==> src/rtl/conv_stim_gen_if.sv <==
// ---------------------------------------------------------------------------
// conv_stim_gen_if
// Bus between the burst stimulus generator and its controller/converter.
//   start      : burst request
//   mode       : pattern select (counter, LFSR, alternating, constant)
//   width_sel  : requested converter width mode
//   num_words  : words in the burst
//   pclk       : latched width mode presented to the converter
//   enb        : converter enable, framing the burst
//   data       : parallel word, bits above the active width are zero
//   valid      : one-cycle pulse for each new data word
//   busy       : burst in progress
//   done       : one-cycle pulse at burst end
//   word_cnt   : words issued in the current or last burst
// The generator uses the master modport; the controller side uses slave.
// ---------------------------------------------------------------------------
interface conv_stim_gen_if #(
  parameter int DATA_W = 32,
  parameter int CNT_W  = 8
);
  logic              start;
  logic [1:0]        mode;
  logic [1:0]        width_sel;
  logic [CNT_W-1:0]  num_words;
  logic [1:0]        pclk;
  logic              enb;
  logic [DATA_W-1:0] data;
  logic              valid;
  logic              busy;
  logic              done;
  logic [CNT_W-1:0]  word_cnt;

  modport master (
    input  start, mode, width_sel, num_words,
    output pclk, enb, data, valid, busy, done, word_cnt
  );

  modport slave (
    output start, mode, width_sel, num_words,
    input  pclk, enb, data, valid, busy, done, word_cnt
  );
endinterface

==> src/rtl/conv_stim_gen.sv <==
// ---------------------------------------------------------------------------
// conv_stim_gen
// Burst stimulus generator for the parallel-to-serial converter. A burst is
// a lead-in with enb high, num_words words each held HOLD_CYCLES clocks,
// then a tail with enb still high, finishing with a done pulse.
// Ports:
//   clk    : single clock, rising edge
//   reset  : synchronous, active-high; aborts any burst without done
//   bus    : conv_stim_gen_if master modport (control in, converter out)
// ---------------------------------------------------------------------------
module conv_stim_gen #(
  parameter int          DATA_W      = 32,
  parameter int          CNT_W       = 8,
  parameter int          HOLD_CYCLES = 4,
  parameter int          LEAD_CYCLES = 4,
  parameter int          TAIL_CYCLES = 8,
  parameter logic [31:0] SEED        = 32'h0F00FF55,
  parameter logic [31:0] LFSR_TAPS   = 32'hA3000000
) (
  input logic              clk,
  input logic              reset,
  conv_stim_gen_if.master  bus
);

  typedef enum logic [1:0] {IDLE, LEAD, RUN, TAIL} state_t;

  localparam logic [DATA_W-1:0] SEED_T    = DATA_W'(SEED);
  localparam logic [DATA_W-1:0] TAPS_T    = DATA_W'(LFSR_TAPS);
  localparam logic [DATA_W-1:0] ALL_ONES  = '1;
  localparam logic [DATA_W-1:0] MASK_HALF = ALL_ONES >> (DATA_W / 2);
  localparam logic [DATA_W-1:0] MASK_QTR  = ALL_ONES >> (DATA_W - DATA_W / 4);

  // The shared phase timer is loaded with (cycles - 1), so it only needs
  // to hold the largest phase length minus one.
  localparam int MAXC  = (LEAD_CYCLES > HOLD_CYCLES) ?
                         ((LEAD_CYCLES > TAIL_CYCLES) ? LEAD_CYCLES : TAIL_CYCLES) :
                         ((HOLD_CYCLES > TAIL_CYCLES) ? HOLD_CYCLES : TAIL_CYCLES);
  localparam int TMR_W = (MAXC < 2) ? 1 : $clog2(MAXC);

  localparam logic [TMR_W-1:0] LEAD_LD = TMR_W'(LEAD_CYCLES - 1);
  localparam logic [TMR_W-1:0] HOLD_LD = TMR_W'(HOLD_CYCLES - 1);
  localparam logic [TMR_W-1:0] TAIL_LD = TMR_W'(TAIL_CYCLES - 1);

  state_t            state_q, state_n;
  logic [TMR_W-1:0]  tmr_q, tmr_n;
  logic [DATA_W-1:0] pat_q, pat_n;
  logic [DATA_W-1:0] data_q, data_n;
  logic [1:0]        mode_q, mode_n;
  logic [1:0]        pclk_q, pclk_n;
  logic [CNT_W-1:0]  num_q, num_n;
  logic [CNT_W-1:0]  cnt_q, cnt_n;
  logic              enb_q, enb_n;
  logic              valid_q, valid_n;
  logic              busy_q, busy_n;
  logic              done_q, done_n;

  // LFSR mode cannot start from zero or it would lock up.
  function automatic logic [DATA_W-1:0] first_pattern(input logic [1:0] m);
    if (m == 2'b01 && SEED_T == '0) return DATA_W'(1);
    return SEED_T;
  endfunction

  function automatic logic [DATA_W-1:0] next_pattern(input logic [DATA_W-1:0] p,
                                                     input logic [1:0]        m);
    case (m)
      2'b00:   return p + DATA_W'(1);
      2'b01:   return (p >> 1) ^ (p[0] ? TAPS_T : '0);
      2'b10:   return ~p;
      default: return p;
    endcase
  endfunction

  function automatic logic [DATA_W-1:0] width_mask(input logic [1:0] w);
    case (w)
      2'b01:   return MASK_HALF;
      2'b10:   return MASK_QTR;
      default: return ALL_ONES;
    endcase
  endfunction

  // State and output registers; reset clears everything, including any
  // burst in flight, without raising done.
  always_ff @(posedge clk) begin
    if (reset) begin
      state_q <= IDLE;
      tmr_q   <= '0;
      pat_q   <= '0;
      data_q  <= '0;
      mode_q  <= 2'b00;
      pclk_q  <= 2'b00;
      num_q   <= '0;
      cnt_q   <= '0;
      enb_q   <= 1'b0;
      valid_q <= 1'b0;
      busy_q  <= 1'b0;
      done_q  <= 1'b0;
    end else begin
      state_q <= state_n;
      tmr_q   <= tmr_n;
      pat_q   <= pat_n;
      data_q  <= data_n;
      mode_q  <= mode_n;
      pclk_q  <= pclk_n;
      num_q   <= num_n;
      cnt_q   <= cnt_n;
      enb_q   <= enb_n;
      valid_q <= valid_n;
      busy_q  <= busy_n;
      done_q  <= done_n;
    end
  end

  // Next-state and next-output logic; valid and done are pulses and fall
  // back to zero unless a branch raises them.
  always_comb begin
    state_n = state_q;
    tmr_n   = tmr_q;
    pat_n   = pat_q;
    data_n  = data_q;
    mode_n  = mode_q;
    pclk_n  = pclk_q;
    num_n   = num_q;
    cnt_n   = cnt_q;
    enb_n   = enb_q;
    busy_n  = busy_q;
    valid_n = 1'b0;
    done_n  = 1'b0;

    case (state_q)
      IDLE: begin
        if (bus.start) begin
          if (bus.num_words != '0) begin
            mode_n  = bus.mode;
            pclk_n  = (bus.width_sel == 2'b11) ? 2'b00 : bus.width_sel;
            num_n   = bus.num_words;
            cnt_n   = '0;
            enb_n   = 1'b1;
            busy_n  = 1'b1;
            tmr_n   = LEAD_LD;
            state_n = LEAD;
          end else begin
            done_n = 1'b1;
          end
        end
      end

      LEAD: begin
        if (tmr_q == '0) begin
          pat_n   = first_pattern(mode_q);
          data_n  = pat_n & width_mask(pclk_q);
          valid_n = 1'b1;
          cnt_n   = CNT_W'(1);
          tmr_n   = HOLD_LD;
          state_n = RUN;
        end else begin
          tmr_n = tmr_q - TMR_W'(1);
        end
      end

      RUN: begin
        if (tmr_q != '0) begin
          tmr_n = tmr_q - TMR_W'(1);
        end else if (cnt_q == num_q) begin
          tmr_n   = TAIL_LD;
          state_n = TAIL;
        end else begin
          pat_n   = next_pattern(pat_q, mode_q);
          data_n  = pat_n & width_mask(pclk_q);
          valid_n = 1'b1;
          cnt_n   = cnt_q + CNT_W'(1);
          tmr_n   = HOLD_LD;
        end
      end

      TAIL: begin
        if (tmr_q == '0) begin
          enb_n   = 1'b0;
          busy_n  = 1'b0;
          done_n  = 1'b1;
          state_n = IDLE;
        end else begin
          tmr_n = tmr_q - TMR_W'(1);
        end
      end

      default: state_n = IDLE;
    endcase
  end

  assign bus.pclk     = pclk_q;
  assign bus.enb      = enb_q;
  assign bus.data     = data_q;
  assign bus.valid    = valid_q;
  assign bus.busy     = busy_q;
  assign bus.done     = done_q;
  assign bus.word_cnt = cnt_q;

endmodule
==> src/flat_wrapper.sv <==
// flat-port wrapper written by rule: the top's interface ports become plain ports
module conv_stim_gen_flat 
#(
  parameter int          DATA_W      = 32,
  parameter int          CNT_W       = 8,
  parameter int          HOLD_CYCLES = 4,
  parameter int          LEAD_CYCLES = 4,
  parameter int          TAIL_CYCLES = 8,
  parameter logic [31:0] SEED        = 32'h0F00FF55,
  parameter logic [31:0] LFSR_TAPS   = 32'hA3000000
)
  (clk, reset, bus_start, bus_mode, bus_width_sel, bus_num_words, bus_pclk, bus_enb, bus_data, bus_valid, bus_busy, bus_done, bus_word_cnt);
  conv_stim_gen_if #(.DATA_W(DATA_W), .CNT_W(CNT_W)) bus_i ();
  input logic clk;
  input logic reset;
  input wire logic [$bits(bus_i.start)-1:0] bus_start;
  input wire logic [$bits(bus_i.mode)-1:0] bus_mode;
  input wire logic [$bits(bus_i.width_sel)-1:0] bus_width_sel;
  input wire logic [$bits(bus_i.num_words)-1:0] bus_num_words;
  output wire logic [$bits(bus_i.pclk)-1:0] bus_pclk;
  output wire logic [$bits(bus_i.enb)-1:0] bus_enb;
  output wire logic [$bits(bus_i.data)-1:0] bus_data;
  output wire logic [$bits(bus_i.valid)-1:0] bus_valid;
  output wire logic [$bits(bus_i.busy)-1:0] bus_busy;
  output wire logic [$bits(bus_i.done)-1:0] bus_done;
  output wire logic [$bits(bus_i.word_cnt)-1:0] bus_word_cnt;
  assign bus_i.start = bus_start;
  assign bus_i.mode = bus_mode;
  assign bus_i.width_sel = bus_width_sel;
  assign bus_i.num_words = bus_num_words;
  assign bus_pclk = bus_i.pclk;
  assign bus_enb = bus_i.enb;
  assign bus_data = bus_i.data;
  assign bus_valid = bus_i.valid;
  assign bus_busy = bus_i.busy;
  assign bus_done = bus_i.done;
  assign bus_word_cnt = bus_i.word_cnt;
  conv_stim_gen #(.DATA_W(DATA_W), .CNT_W(CNT_W), .HOLD_CYCLES(HOLD_CYCLES), .LEAD_CYCLES(LEAD_CYCLES), .TAIL_CYCLES(TAIL_CYCLES), .SEED(SEED), .LFSR_TAPS(LFSR_TAPS)) u_core (.clk(clk), .reset(reset), .bus(bus_i));
endmodule
==> config.mk <==
export PLATFORM = asap7
export DESIGN_NAME = conv_stim_gen_flat
export DESIGN_NICKNAME = d
export VERILOG_FILES = /design/src/rtl/conv_stim_gen_if.sv /design/src/rtl/conv_stim_gen.sv /design/src/flat_wrapper.sv
export SDC_FILE = /design/constraint.sdc
export NUM_CORES = 1
export LEC_CHECK = 0
export ABC_AREA = 0
export BUFFER_PORTS_ARGS = -buffer_cell BUFx4_ASAP7_75t_R
export CORE_MARGIN = 1
export CORE_UTILIZATION = 40
export CORNER = BC
export DETAILED_ROUTE_END_ITERATION = 8
export PLACE_DENSITY_LB_ADDON = 0.08
export SLEW_MARGIN = 20
export SYNTH_ARGS = -nofsm -noshare
export SYNTH_HDL_FRONTEND = slang
export SYNTH_SLANG_ARGS = --single-unit
==> constraint.sdc <==
# times in ps, capacitances in fF
create_clock -name clk -period 627 [get_ports clk]
set_clock_uncertainty 10 [all_clocks]
set_input_delay 125.4 -clock clk [delete_from_list [all_inputs] [get_ports clk]]
set_output_delay 125.4 -clock clk [all_outputs]
set_load 5 [all_outputs]
==> results of run 1 <==
-- metal layers --
layer | part of all wire | global-route usage | wire, um | vias up
M6 | 0 | 0 | 0 | 0
M7 | 0 | 0 | 0 | -
M1 | - | - | - | 2270
M4 | 0.055 | 0.02035 | 98 | 55
M2 | 0.39 | 0.1918 | 702 | 3297
M5 | 0.028 | 0.02441 | 50 | 0
M3 | 0.52 | 0.1880 | 931 | 283
-- cell type report --
type	count	area, um2	area share
Sequential cell	84	24.49	0.2877
Tap cell	102	2.974	0.03493
Clock buffer	16	2.449	0.02877
Multi-Input combinational cell	416	45.59	0.5354
Timing Repair Buffer	62	6.357	0.07466
Inverter	75	3.281	0.03853
-- flip-flops by register name, summed over array words and instances, names as in the netlist --
| signal | cells |
|---|---|
| u_core.mode_q | 2 |
| u_core.state_q | 2 |
| u_core.bus.word_cnt | 8 |
| u_core.bus.pclk | 2 |
| u_core.bus.done | 1 |
| u_core.bus.busy | 1 |
| u_core.bus.valid | 1 |
| u_core.bus.data | 32 |
| u_core.num_q | 8 |
| u_core.pat_q | 24 |
| u_core.tmr_q | 3 |
-- synthesized netlist by cell type, types with 13 or more instances --
library cell,count,area [um2]
AOI21x1,14,1.633
OAI22x1,22,3.208
XOR2x2,15,2.406
AO21x1,32,2.799
AND2x2,26,2.274
OAI21x1,17,1.983
INVx1,75,3.281
OA211x2,27,3.149
NAND2x1,42,3.674
XNOR2x2,13,2.085
BUFx2,54,3.937
AND3x1,31,2.712
OR3x1,31,2.712
DFFHQNx1,84,24.49
NOR2x1,16,1.400
AO32x1,22,2.566
OR4x1,23,2.347
OA21x2,24,2.449
-- placed cells by master (no fill, tap or decap), types with 3 or more instances in the layout --
master,count
AO221x1,9
OAI21x1,17
AND4x1,6
AOI211x1,8
OAI22x1,22
AO22x1,3
AO21x1,32
NOR3x1,5
OR5x1,6
OA21x2,24
BUFx4f,3
AOI21x1,14
XOR2x2,15
INVx1,75
OR2x2,11
NOR2x1,16
OR3x1,31
BUFx4,69
NAND2x1,42
OR4x1,23
OA22x2,4
DFFHQNx1,84
AND3x1,31
OA211x2,27
AO32x1,22
AND2x2,26
XNOR2x2,13
-- per-stage QoR --
stage	hold WS (ps)	setup WS (ps)	cell area [um2]
after floorplan	24.46	311.9	77.94
after global placement	25.37	266.0	82.70
after global routing	27.02	262.7	85.15
after CTS	25.71	275.5	85.15
after detailed placement	25.56	265.6	82.70
final	25.38	274.0	85.15
-- how the worst max path moves through the flow --
| stage | to | slack (ps) | cells past startpoint |
|---|---|---|---|
| after floorplan | u_core.bus.word_cnt[0] | 312 | 7 |
| after global placement | u_core.bus.word_cnt[7] | 266 | 5 |
| after detailed placement | u_core.bus.word_cnt[7] | 266 | 5 |
| after CTS | u_core.bus.data[15] | 276 | 6 |
| after global routing | u_core.pat_q[10] | 263 | 7 |
| final | u_core.bus.data[15] | 274 | 6 |
-- where the power goes --
group	switching (mW)	internal, mW
logic	0.171	0.158
registers	0.0434	0.255
clock network	0.0728	0.101
-- cell families after synthesis --
kind of cell,Yosys count,share of synthesized area
compound gates,188,0.2886
xor+xnor,28,0.05761
buf+inv,135,0.1008
flops,84,0.3143
simple gates,200,0.2387
==> impl_metrics.env, run 1 <==
export IMPL_status="completed"
export IMPL_holdCritStartpoint="u_core.bus.data[31]"
export IMPL_crit_fanout=29
export IMPL_grt_usage=0.08794
export IMPL_clockBufferDepth=2
export IMPL_min_path_type="flop to flop"
export IMPL_cts_buffers=9
export IMPL_synth_cell_types=35
export IMPL_ir_worst_vdd_mv=2.014
export IMPL_leakage_nw=53.23
export IMPL_path_cells="INVx1, AND2x2, AO221x1, OR3x1, AOI21x1, AO32x1"
export IMPL_synth_seq_cells=84
export IMPL_relSlewSlack=0.4256
export IMPL_dieWidth_um=15.96
export IMPL_min_path_cells=1
export IMPL_fill_cells=989
export IMPL_hold_buffers=0
export IMPL_crit_required_ps=657
export IMPL_die_area_um2=254.7
export IMPL_cts_resized=0
export IMPL_via_per_inst=7.821
export IMPL_drive_gt1_frac=0.3093
export IMPL_slowest_stage="DFFHQNx1"
export IMPL_grt_pass1_wl_mm=2.798
export IMPL_postCtsSetupBuffers=0
export IMPL_fin_cells=755
export IMPL_async_reset_ff_frac=0
export IMPL_worstPathArrival_ps=383
export IMPL_syn_nets=650
export IMPL_dp_cells=739
export IMPL_path_buf_inv=1
export IMPL_fp_row_count=51
export IMPL_post_route_drc_count=0
export IMPL_synth_warnings=1
export IMPL_slowest_delay_ps=111
export IMPL_synth_area_per_cell_um2=0.1227
export IMPL_hold_path_end="u_core.bus.data[31]"
export IMPL_hold_viol=0
export IMPL_maxCapViolations=0
export IMPL_rsz0062_at_grt="no"
export IMPL_antenna_cells=0
export IMPL_fp_dieH_um=15.96
export IMPL_cts_root_buf="BUFx4"
export IMPL_routedWlPerCell_um=2.360
export IMPL_core_area_um2=191.8
export IMPL_htree_levels=3
export IMPL_report_final_slew_viol_count=0
export IMPL_nets=663
export IMPL_ys_dominant_reg_cell="DFFHQNx1"
export IMPL_r2r_cells=6
export IMPL_grt_overflow=0
export IMPL_grt_pass1_vias=5436
export IMPL_drt_iter0_drc=184
export IMPL_synth_cells=635
export IMPL_startpoint="u_core.mode_q[1]"
export IMPL_vias=5905
export IMPL_tightest_slew_ps=183.8
export IMPL_port_buffers=60
export IMPL_crit_path_start_kind="flop"
export IMPL_syn_cell_area_um2=77.95
export IMPL_cpLargestDelayFamily="flip-flops"
export IMPL_area_growth_pct=9.240
export IMPL_rr_startpoint="u_core.mode_q[1]"
export IMPL_period_minus_slack_ps=353.0
export IMPL_gp_congestion=0.5449
export IMPL_ant_nets=0
export IMPL_critPathCaptureType="flop"
export IMPL_finalPower_uw=800.9
export IMPL_utilization=0.4438
export IMPL_finalSetupViolCount=0
export IMPL_dr_pass1_iters=4
export IMPL_clk_latency_ps=49
export IMPL_max_clock_freq_ghz=2.833
export IMPL_cts_tree="done"
export IMPL_yosysSeqAreaShare=0.3143
export IMPL_clock_sinks=84
export IMPL_path_clk_slew_ps=20
export IMPL_crit_type="flop to flop"
export IMPL_pwr_density_cell_nw_per_um2=9406
export IMPL_grt_max_degree=45
export IMPL_r2r_end="u_core.bus.data[15]"
export IMPL_wirelength_mm=1.782
export IMPL_ios=61
export IMPL_dp_hpwl_mm=1.250
export IMPL_setup_tns_ps=0
export IMPL_period_share=0.5631
export IMPL_start_util=0.4063
export IMPL_r2r_setup_slack_ps=274
Power figures use the tool's default switching activity.
==> run 2, diff against run 1 <==
==> constraint.sdc (replaced) <==
# times in ps, capacitances in fF
create_clock -name clk -period 340 [get_ports clk]
set_clock_uncertainty 10 [all_clocks]
set_input_delay 68 -clock clk [delete_from_list [all_inputs] [get_ports clk]]
set_output_delay 68 -clock clk [all_outputs]
set_load 5 [all_outputs]
==> run 2 against run 1 <==
  * Non-clock buffer count is 12 higher
  * Combinational power is 93% higher
  * Largest power group unchanged
  * Sequential share of layout area is 0.20 points lower
==> impl_metrics.env, run 2 (same netlist as run 1, synthesis figures left out) <==
export IMPL_slowest_stage="OR5x1"
export IMPL_postCtsSetupBuffers=0
export IMPL_final_common_cell="DFFHQNx1"
export IMPL_rsz0062_at_grt="no"
export IMPL_tightest_slew_ps=108.3
export IMPL_vias=5921
export IMPL_routedWlPerCell_um=2.422
export IMPL_gp_congestion=0.5700
export IMPL_hold_buffers=0
export IMPL_netSwitchingPower_uw=535.1
export IMPL_fill_cells=987
export IMPL_grt_overflow=0
export IMPL_ant_nets=0
export IMPL_pwr_share_seq=0.370
export IMPL_die_area_um2=254.7
export IMPL_cts_buffers=9
export IMPL_finalSetupViolCount=0
export IMPL_via_per_inst=7.720
export IMPL_cts_resized=0
export IMPL_period_share=0.8398
export IMPL_ir_worst_vdd_mv=3.447
export IMPL_antenna_cells=0
export IMPL_final_cell_mix="DFFHQNx1 (84), INVx1 (75), BUFx4 (69), NAND2x1 (42), AO21x1 (32)"
export IMPL_drt_iter0_drc=198
export IMPL_ios=61
export IMPL_pwr_share_comb=0.440
export IMPL_path_cells="OR5x1, OR2x2, OR4x1, OA211x2, OR4x1, OAI22x1"
export IMPL_clock_sinks=84
export IMPL_worstPathArrival_ps=312
export IMPL_core_area_um2=191.8
export IMPL_relSlewSlack=0.6616
export IMPL_wirelength_mm=1.858
export IMPL_p_int_uw=907.3
export IMPL_fp_row_count=51
export IMPL_crit_type="flop to flop"
export IMPL_hold_viol=0
export IMPL_critPathCaptureType="flop"
export IMPL_fp_dieH_um=15.96
export IMPL_clk_latency_ps=49
export IMPL_clockPowerShare=0.190
export IMPL_period_minus_slack_ps=285.5
export IMPL_nets=675
export IMPL_dp_hpwl_mm=1.312
export IMPL_grt_pass1_wl_mm=2.870
export IMPL_path_common_cell="OR4x1"
export IMPL_port_buffers=60
export IMPL_maxCapViolations=0
export IMPL_htree_levels=3
export IMPL_setup_tns_ps=0
export IMPL_largest_reg_flops=32
export IMPL_switching_share=0.3710
export IMPL_crit_fanout=10
export IMPL_grt_max_degree=44
export IMPL_grt_usage=0.09071
export IMPL_start_util=0.4063
export IMPL_leakage_nw=53.98
export IMPL_drive_gt1_frac=0.3218
export IMPL_slowest_delay_ps=59
export IMPL_pwr_density_cell_nw_per_um2=16820
export IMPL_area_growth_pct=10.01
export IMPL_clockBufferDepth=2
export IMPL_status="completed"
export IMPL_dieWidth_um=15.96
export IMPL_path_clk_slew_ps=20
export IMPL_dr_pass1_iters=4
export IMPL_report_final_slew_viol_count=0
export IMPL_min_path_type="flop to flop"
export IMPL_crit_required_ps=367
export IMPL_cts_root_buf="BUFx4"
export IMPL_crit_path_start_kind="flop"
export IMPL_post_route_drc_count=0
export IMPL_max_clock_freq_ghz=3.502
export IMPL_whs_ps=25.66
export IMPL_grt_pass1_vias=5474
export IMPL_cts_tree="done"
[run 2: cell count changes in the layout (fill, tap and decap cells not counted)]
cell / before / now
BUFx4f: 3 / 1
BUFx2: 1 / 2
BUFx24: 2 / 1
BUFx3: 1 / 13
INVx3: 0 / 2
[run 2: path summary, 6_finish.rpt]
path	depth (start not counted)	slack [ps]	endpoint	startpoint
setup / recovery	6	54	u_core.bus.data[31]	u_core.bus.data[5]
hold / removal	1	26	u_core.bus.data[22]	u_core.bus.data[22]
setup reg to reg	6	54	u_core.bus.data[31]	u_core.bus.data[5]
hold reg to reg	1	26	u_core.bus.data[22]	u_core.bus.data[22]
[run 2: power by group through the flow]
stage | clock [mW] | sequential, mW | combinational, mW
after global placement | 0 | 0.549 | 0.632
after floorplan | 0 | 0.529 | 0.557
after global routing | 0.289 | 0.537 | 0.662
final | 0.274 | 0.534 | 0.635
after CTS | 0.277 | 0.534 | 0.635
after detailed placement | 0 | 0.549 | 0.634
[run 2: worst max-delay path: cells and delay by family, from the launching register on]
| kind | cells | cell delay (ps) |
|---|---|---|
| simple gates | 4 | 161 |
| flops | 1 | 56 |
| compound gates | 2 | 45 |
[run 2: cell type report]
type	count	area (um2)	share of cell area
clock buffer	14	1.852	0.02159
multi-input combinational	416	45.59	0.5317
clock inverter	2	0.1458	0.001700
inverter	75	3.281	0.03826
sequential	84	24.49	0.2857
tap	102	2.974	0.03469
timing repair buffer	74	7.407	0.08638
[run 2: stage by stage]
stage               worst slack [ps]  utilization  cells  instance area, um2  total power [mW]
finish                         54.48       0.4470    767               85.75             1.442
CTS                            56.73       0.4470    767               85.75             1.446
global placement               64.06       0.4365    751               83.75             1.181
detailed placement             63.10       0.4365    751               83.75             1.183
floorplan                      82.31            -    635               77.94             1.086
global route                   49.65       0.4470    767               85.75             1.489
[run 2: routing by layer]
metal  wire length (um)  global-route usage
M3                  940              0.1885
M6                    0                   0
M7                    0                   0
M5                   70             0.03080
M2                  716              0.1975
M4                  130             0.02304
==> run 3, diff against run 2 <==
==> constraint.sdc (replaced) <==
# times in ps, capacitances in fF
create_clock -name clk -period 280 [get_ports clk]
set_clock_uncertainty 10 [all_clocks]
set_input_delay 56 -clock clk [delete_from_list [all_inputs] [get_ports clk]]
set_output_delay 56 -clock clk [all_outputs]
set_load 5 [all_outputs]
==> run 3 against run 2 <==
  * Register-to-register slack lost 41 ps
  * Non-clock buffer count rose by 29
  * Cell area up 3.0%
  * Global-route usage hardly changed
  * Critical path type unchanged
==> impl_metrics.env, run 3 (same netlist as run 1, synthesis figures left out) <==
export IMPL_relSlewSlack=0.6858
export IMPL_routed_top_layer="M5"
export IMPL_grt_pass1_vias=5714
export IMPL_period_share=0.9530
export IMPL_nets=704
export IMPL_grt_overflow=0
export IMPL_worstPathArrival_ps=293
export IMPL_drt_iter0_drc=204
export IMPL_ir_worst_vdd_mv=4.529
export IMPL_cpLargestDelayFamily="simple AND/OR/NAND/NOR gates"
export IMPL_min_path_type="input port to flop"
export IMPL_fin_area_um2=88.35
export IMPL_report_final_slew_viol_count=0
export IMPL_tightest_slew_ps=100.5
export IMPL_clk_latency_ps=50
export IMPL_area_growth_pct=13.36
export IMPL_finalPower_mw=1.778
export IMPL_crit_type="flop to flop"
export IMPL_crit_required_ps=306
export IMPL_largest_reg_flops=32
export IMPL_routedWlPerCell_um=2.357
export IMPL_status="completed"
export IMPL_fp_row_count=51
export IMPL_period_minus_slack_ps=266.8
export IMPL_final_common_cell="DFFHQNx1"
export IMPL_wirelength_mm=1.876
export IMPL_final_cell_mix="DFFHQNx1 (84), INVx1 (75), BUFx4 (69), NAND2x1 (42), BUFx3 (40)"
export IMPL_rsz0062_at_grt="no"
export IMPL_dp_hpwl_mm=1.378
export IMPL_hold_buffers=0
export IMPL_hold_viol=0
export IMPL_setup_tns_ps=0
export IMPL_crit_path_start_kind="flop"
export IMPL_antenna_cells=0
export IMPL_via_per_inst=7.725
export IMPL_wl_m4_um=136
export IMPL_utilization=0.4606
export IMPL_htree_levels=3
export IMPL_path_buf_inv=0
export IMPL_fill_cells=1031
export IMPL_start_util=0.4063
export IMPL_cts_buffers=9
export IMPL_ant_nets=0
export IMPL_maxCapViolations=0
export IMPL_crit_fanout=17
export IMPL_leakage_nw=58.11
export IMPL_slowest_stage="DFFHQNx1"
export IMPL_cts_root_buf="BUFx4"
export IMPL_core_area_um2=191.8
export IMPL_grt_usage=0.09094
export IMPL_finalSetupViolCount=0
export IMPL_clockBufferDepth=2
export IMPL_dp_cells=780
export IMPL_die_area_um2=254.7
export IMPL_pwr_density_cell_nw_per_um2=20120
export IMPL_postCtsSetupBuffers=0
export IMPL_drive_gt1_frac=0.3501
export IMPL_grt_max_degree=55
export IMPL_grt_pass1_wl_mm=2.881
export IMPL_fp_dieH_um=15.96
export IMPL_place_area_um2=86.40
export IMPL_vias=6149
export IMPL_port_buffers=60
export IMPL_fin_cells=796
export IMPL_post_route_drc_count=0
export IMPL_cts_resized=0
export IMPL_path_clk_slew_ps=21
export IMPL_max_clock_freq_ghz=3.747
export IMPL_clock_sinks=84
export IMPL_wl_m3_um=987
export IMPL_gp_congestion=0.5631
export IMPL_slowest_delay_ps=54
export IMPL_cts_tree="done"
export IMPL_ios=61
export IMPL_path_cells="XNOR2x2, AND4x1, AO21x1, AND2x2, NAND2x2, OAI22x1"
export IMPL_dr_pass1_iters=4
export IMPL_dieWidth_um=15.96
export IMPL_critPathCaptureType="flop"
export IMPL_m2Wirelength_um=697
-- run 3: area by class of cell --
cell class,instances,area [um2],area share
repair buffers,103,10.06,0.1139
clock inverters,5,0.3645,0.004125
inverters,75,3.281,0.03713
flip-flops and latches,84,24.49,0.2772
multi-input cells,416,45.59,0.5160
clock buffers,11,1.589,0.01799
well taps,102,2.974,0.03366
-- run 3: per-stage QoR --
stage | hold WS, ps | setup slack [ps]
final | 14.64 | 13.15
after global routing | 11.93 | 5.964
after CTS | 12.14 | 19.12
after detailed placement | 25.53 | 18.47
after global placement | 25.30 | 19.13
after floorplan | 24.46 | 23.39
-- run 3: worst register-to-register path, stage delays in order, from the launching register on --
cell and delay [ps]:
DFFHQNx1 54, XNOR2x2 28, AND4x1 30, AO21x1 26, AND2x2 35, NAND2x2 46, OAI22x1 26
-- run 3: report_power, final --
group | internal [mW] | switching (mW)
registers | 0.570 | 0.0630
clock network | 0.158 | 0.173
logic | 0.385 | 0.429
-- run 3: worst paths after layout --
check | start | endpoint | slack, ps | cells past startpoint
max | u_core.bus.word_cnt[2] | u_core.pat_q[30] | 13 | 6
min | reset | u_core.pat_q[23] | 15 | 2
max reg2reg | u_core.bus.word_cnt[2] | u_core.pat_q[30] | 13 | 6
min reg2reg | u_core.bus.data[30] | u_core.bus.data[30] | 25 | 1
-- run 3: per-layer routing --
layer	vias to the layer above	GRT usage
M3	330	0.1985
M4	66	0.02556
M6	0	0
M7	-	0
M5	0	0.02343
M1	2352	-
M2	3401	0.1908
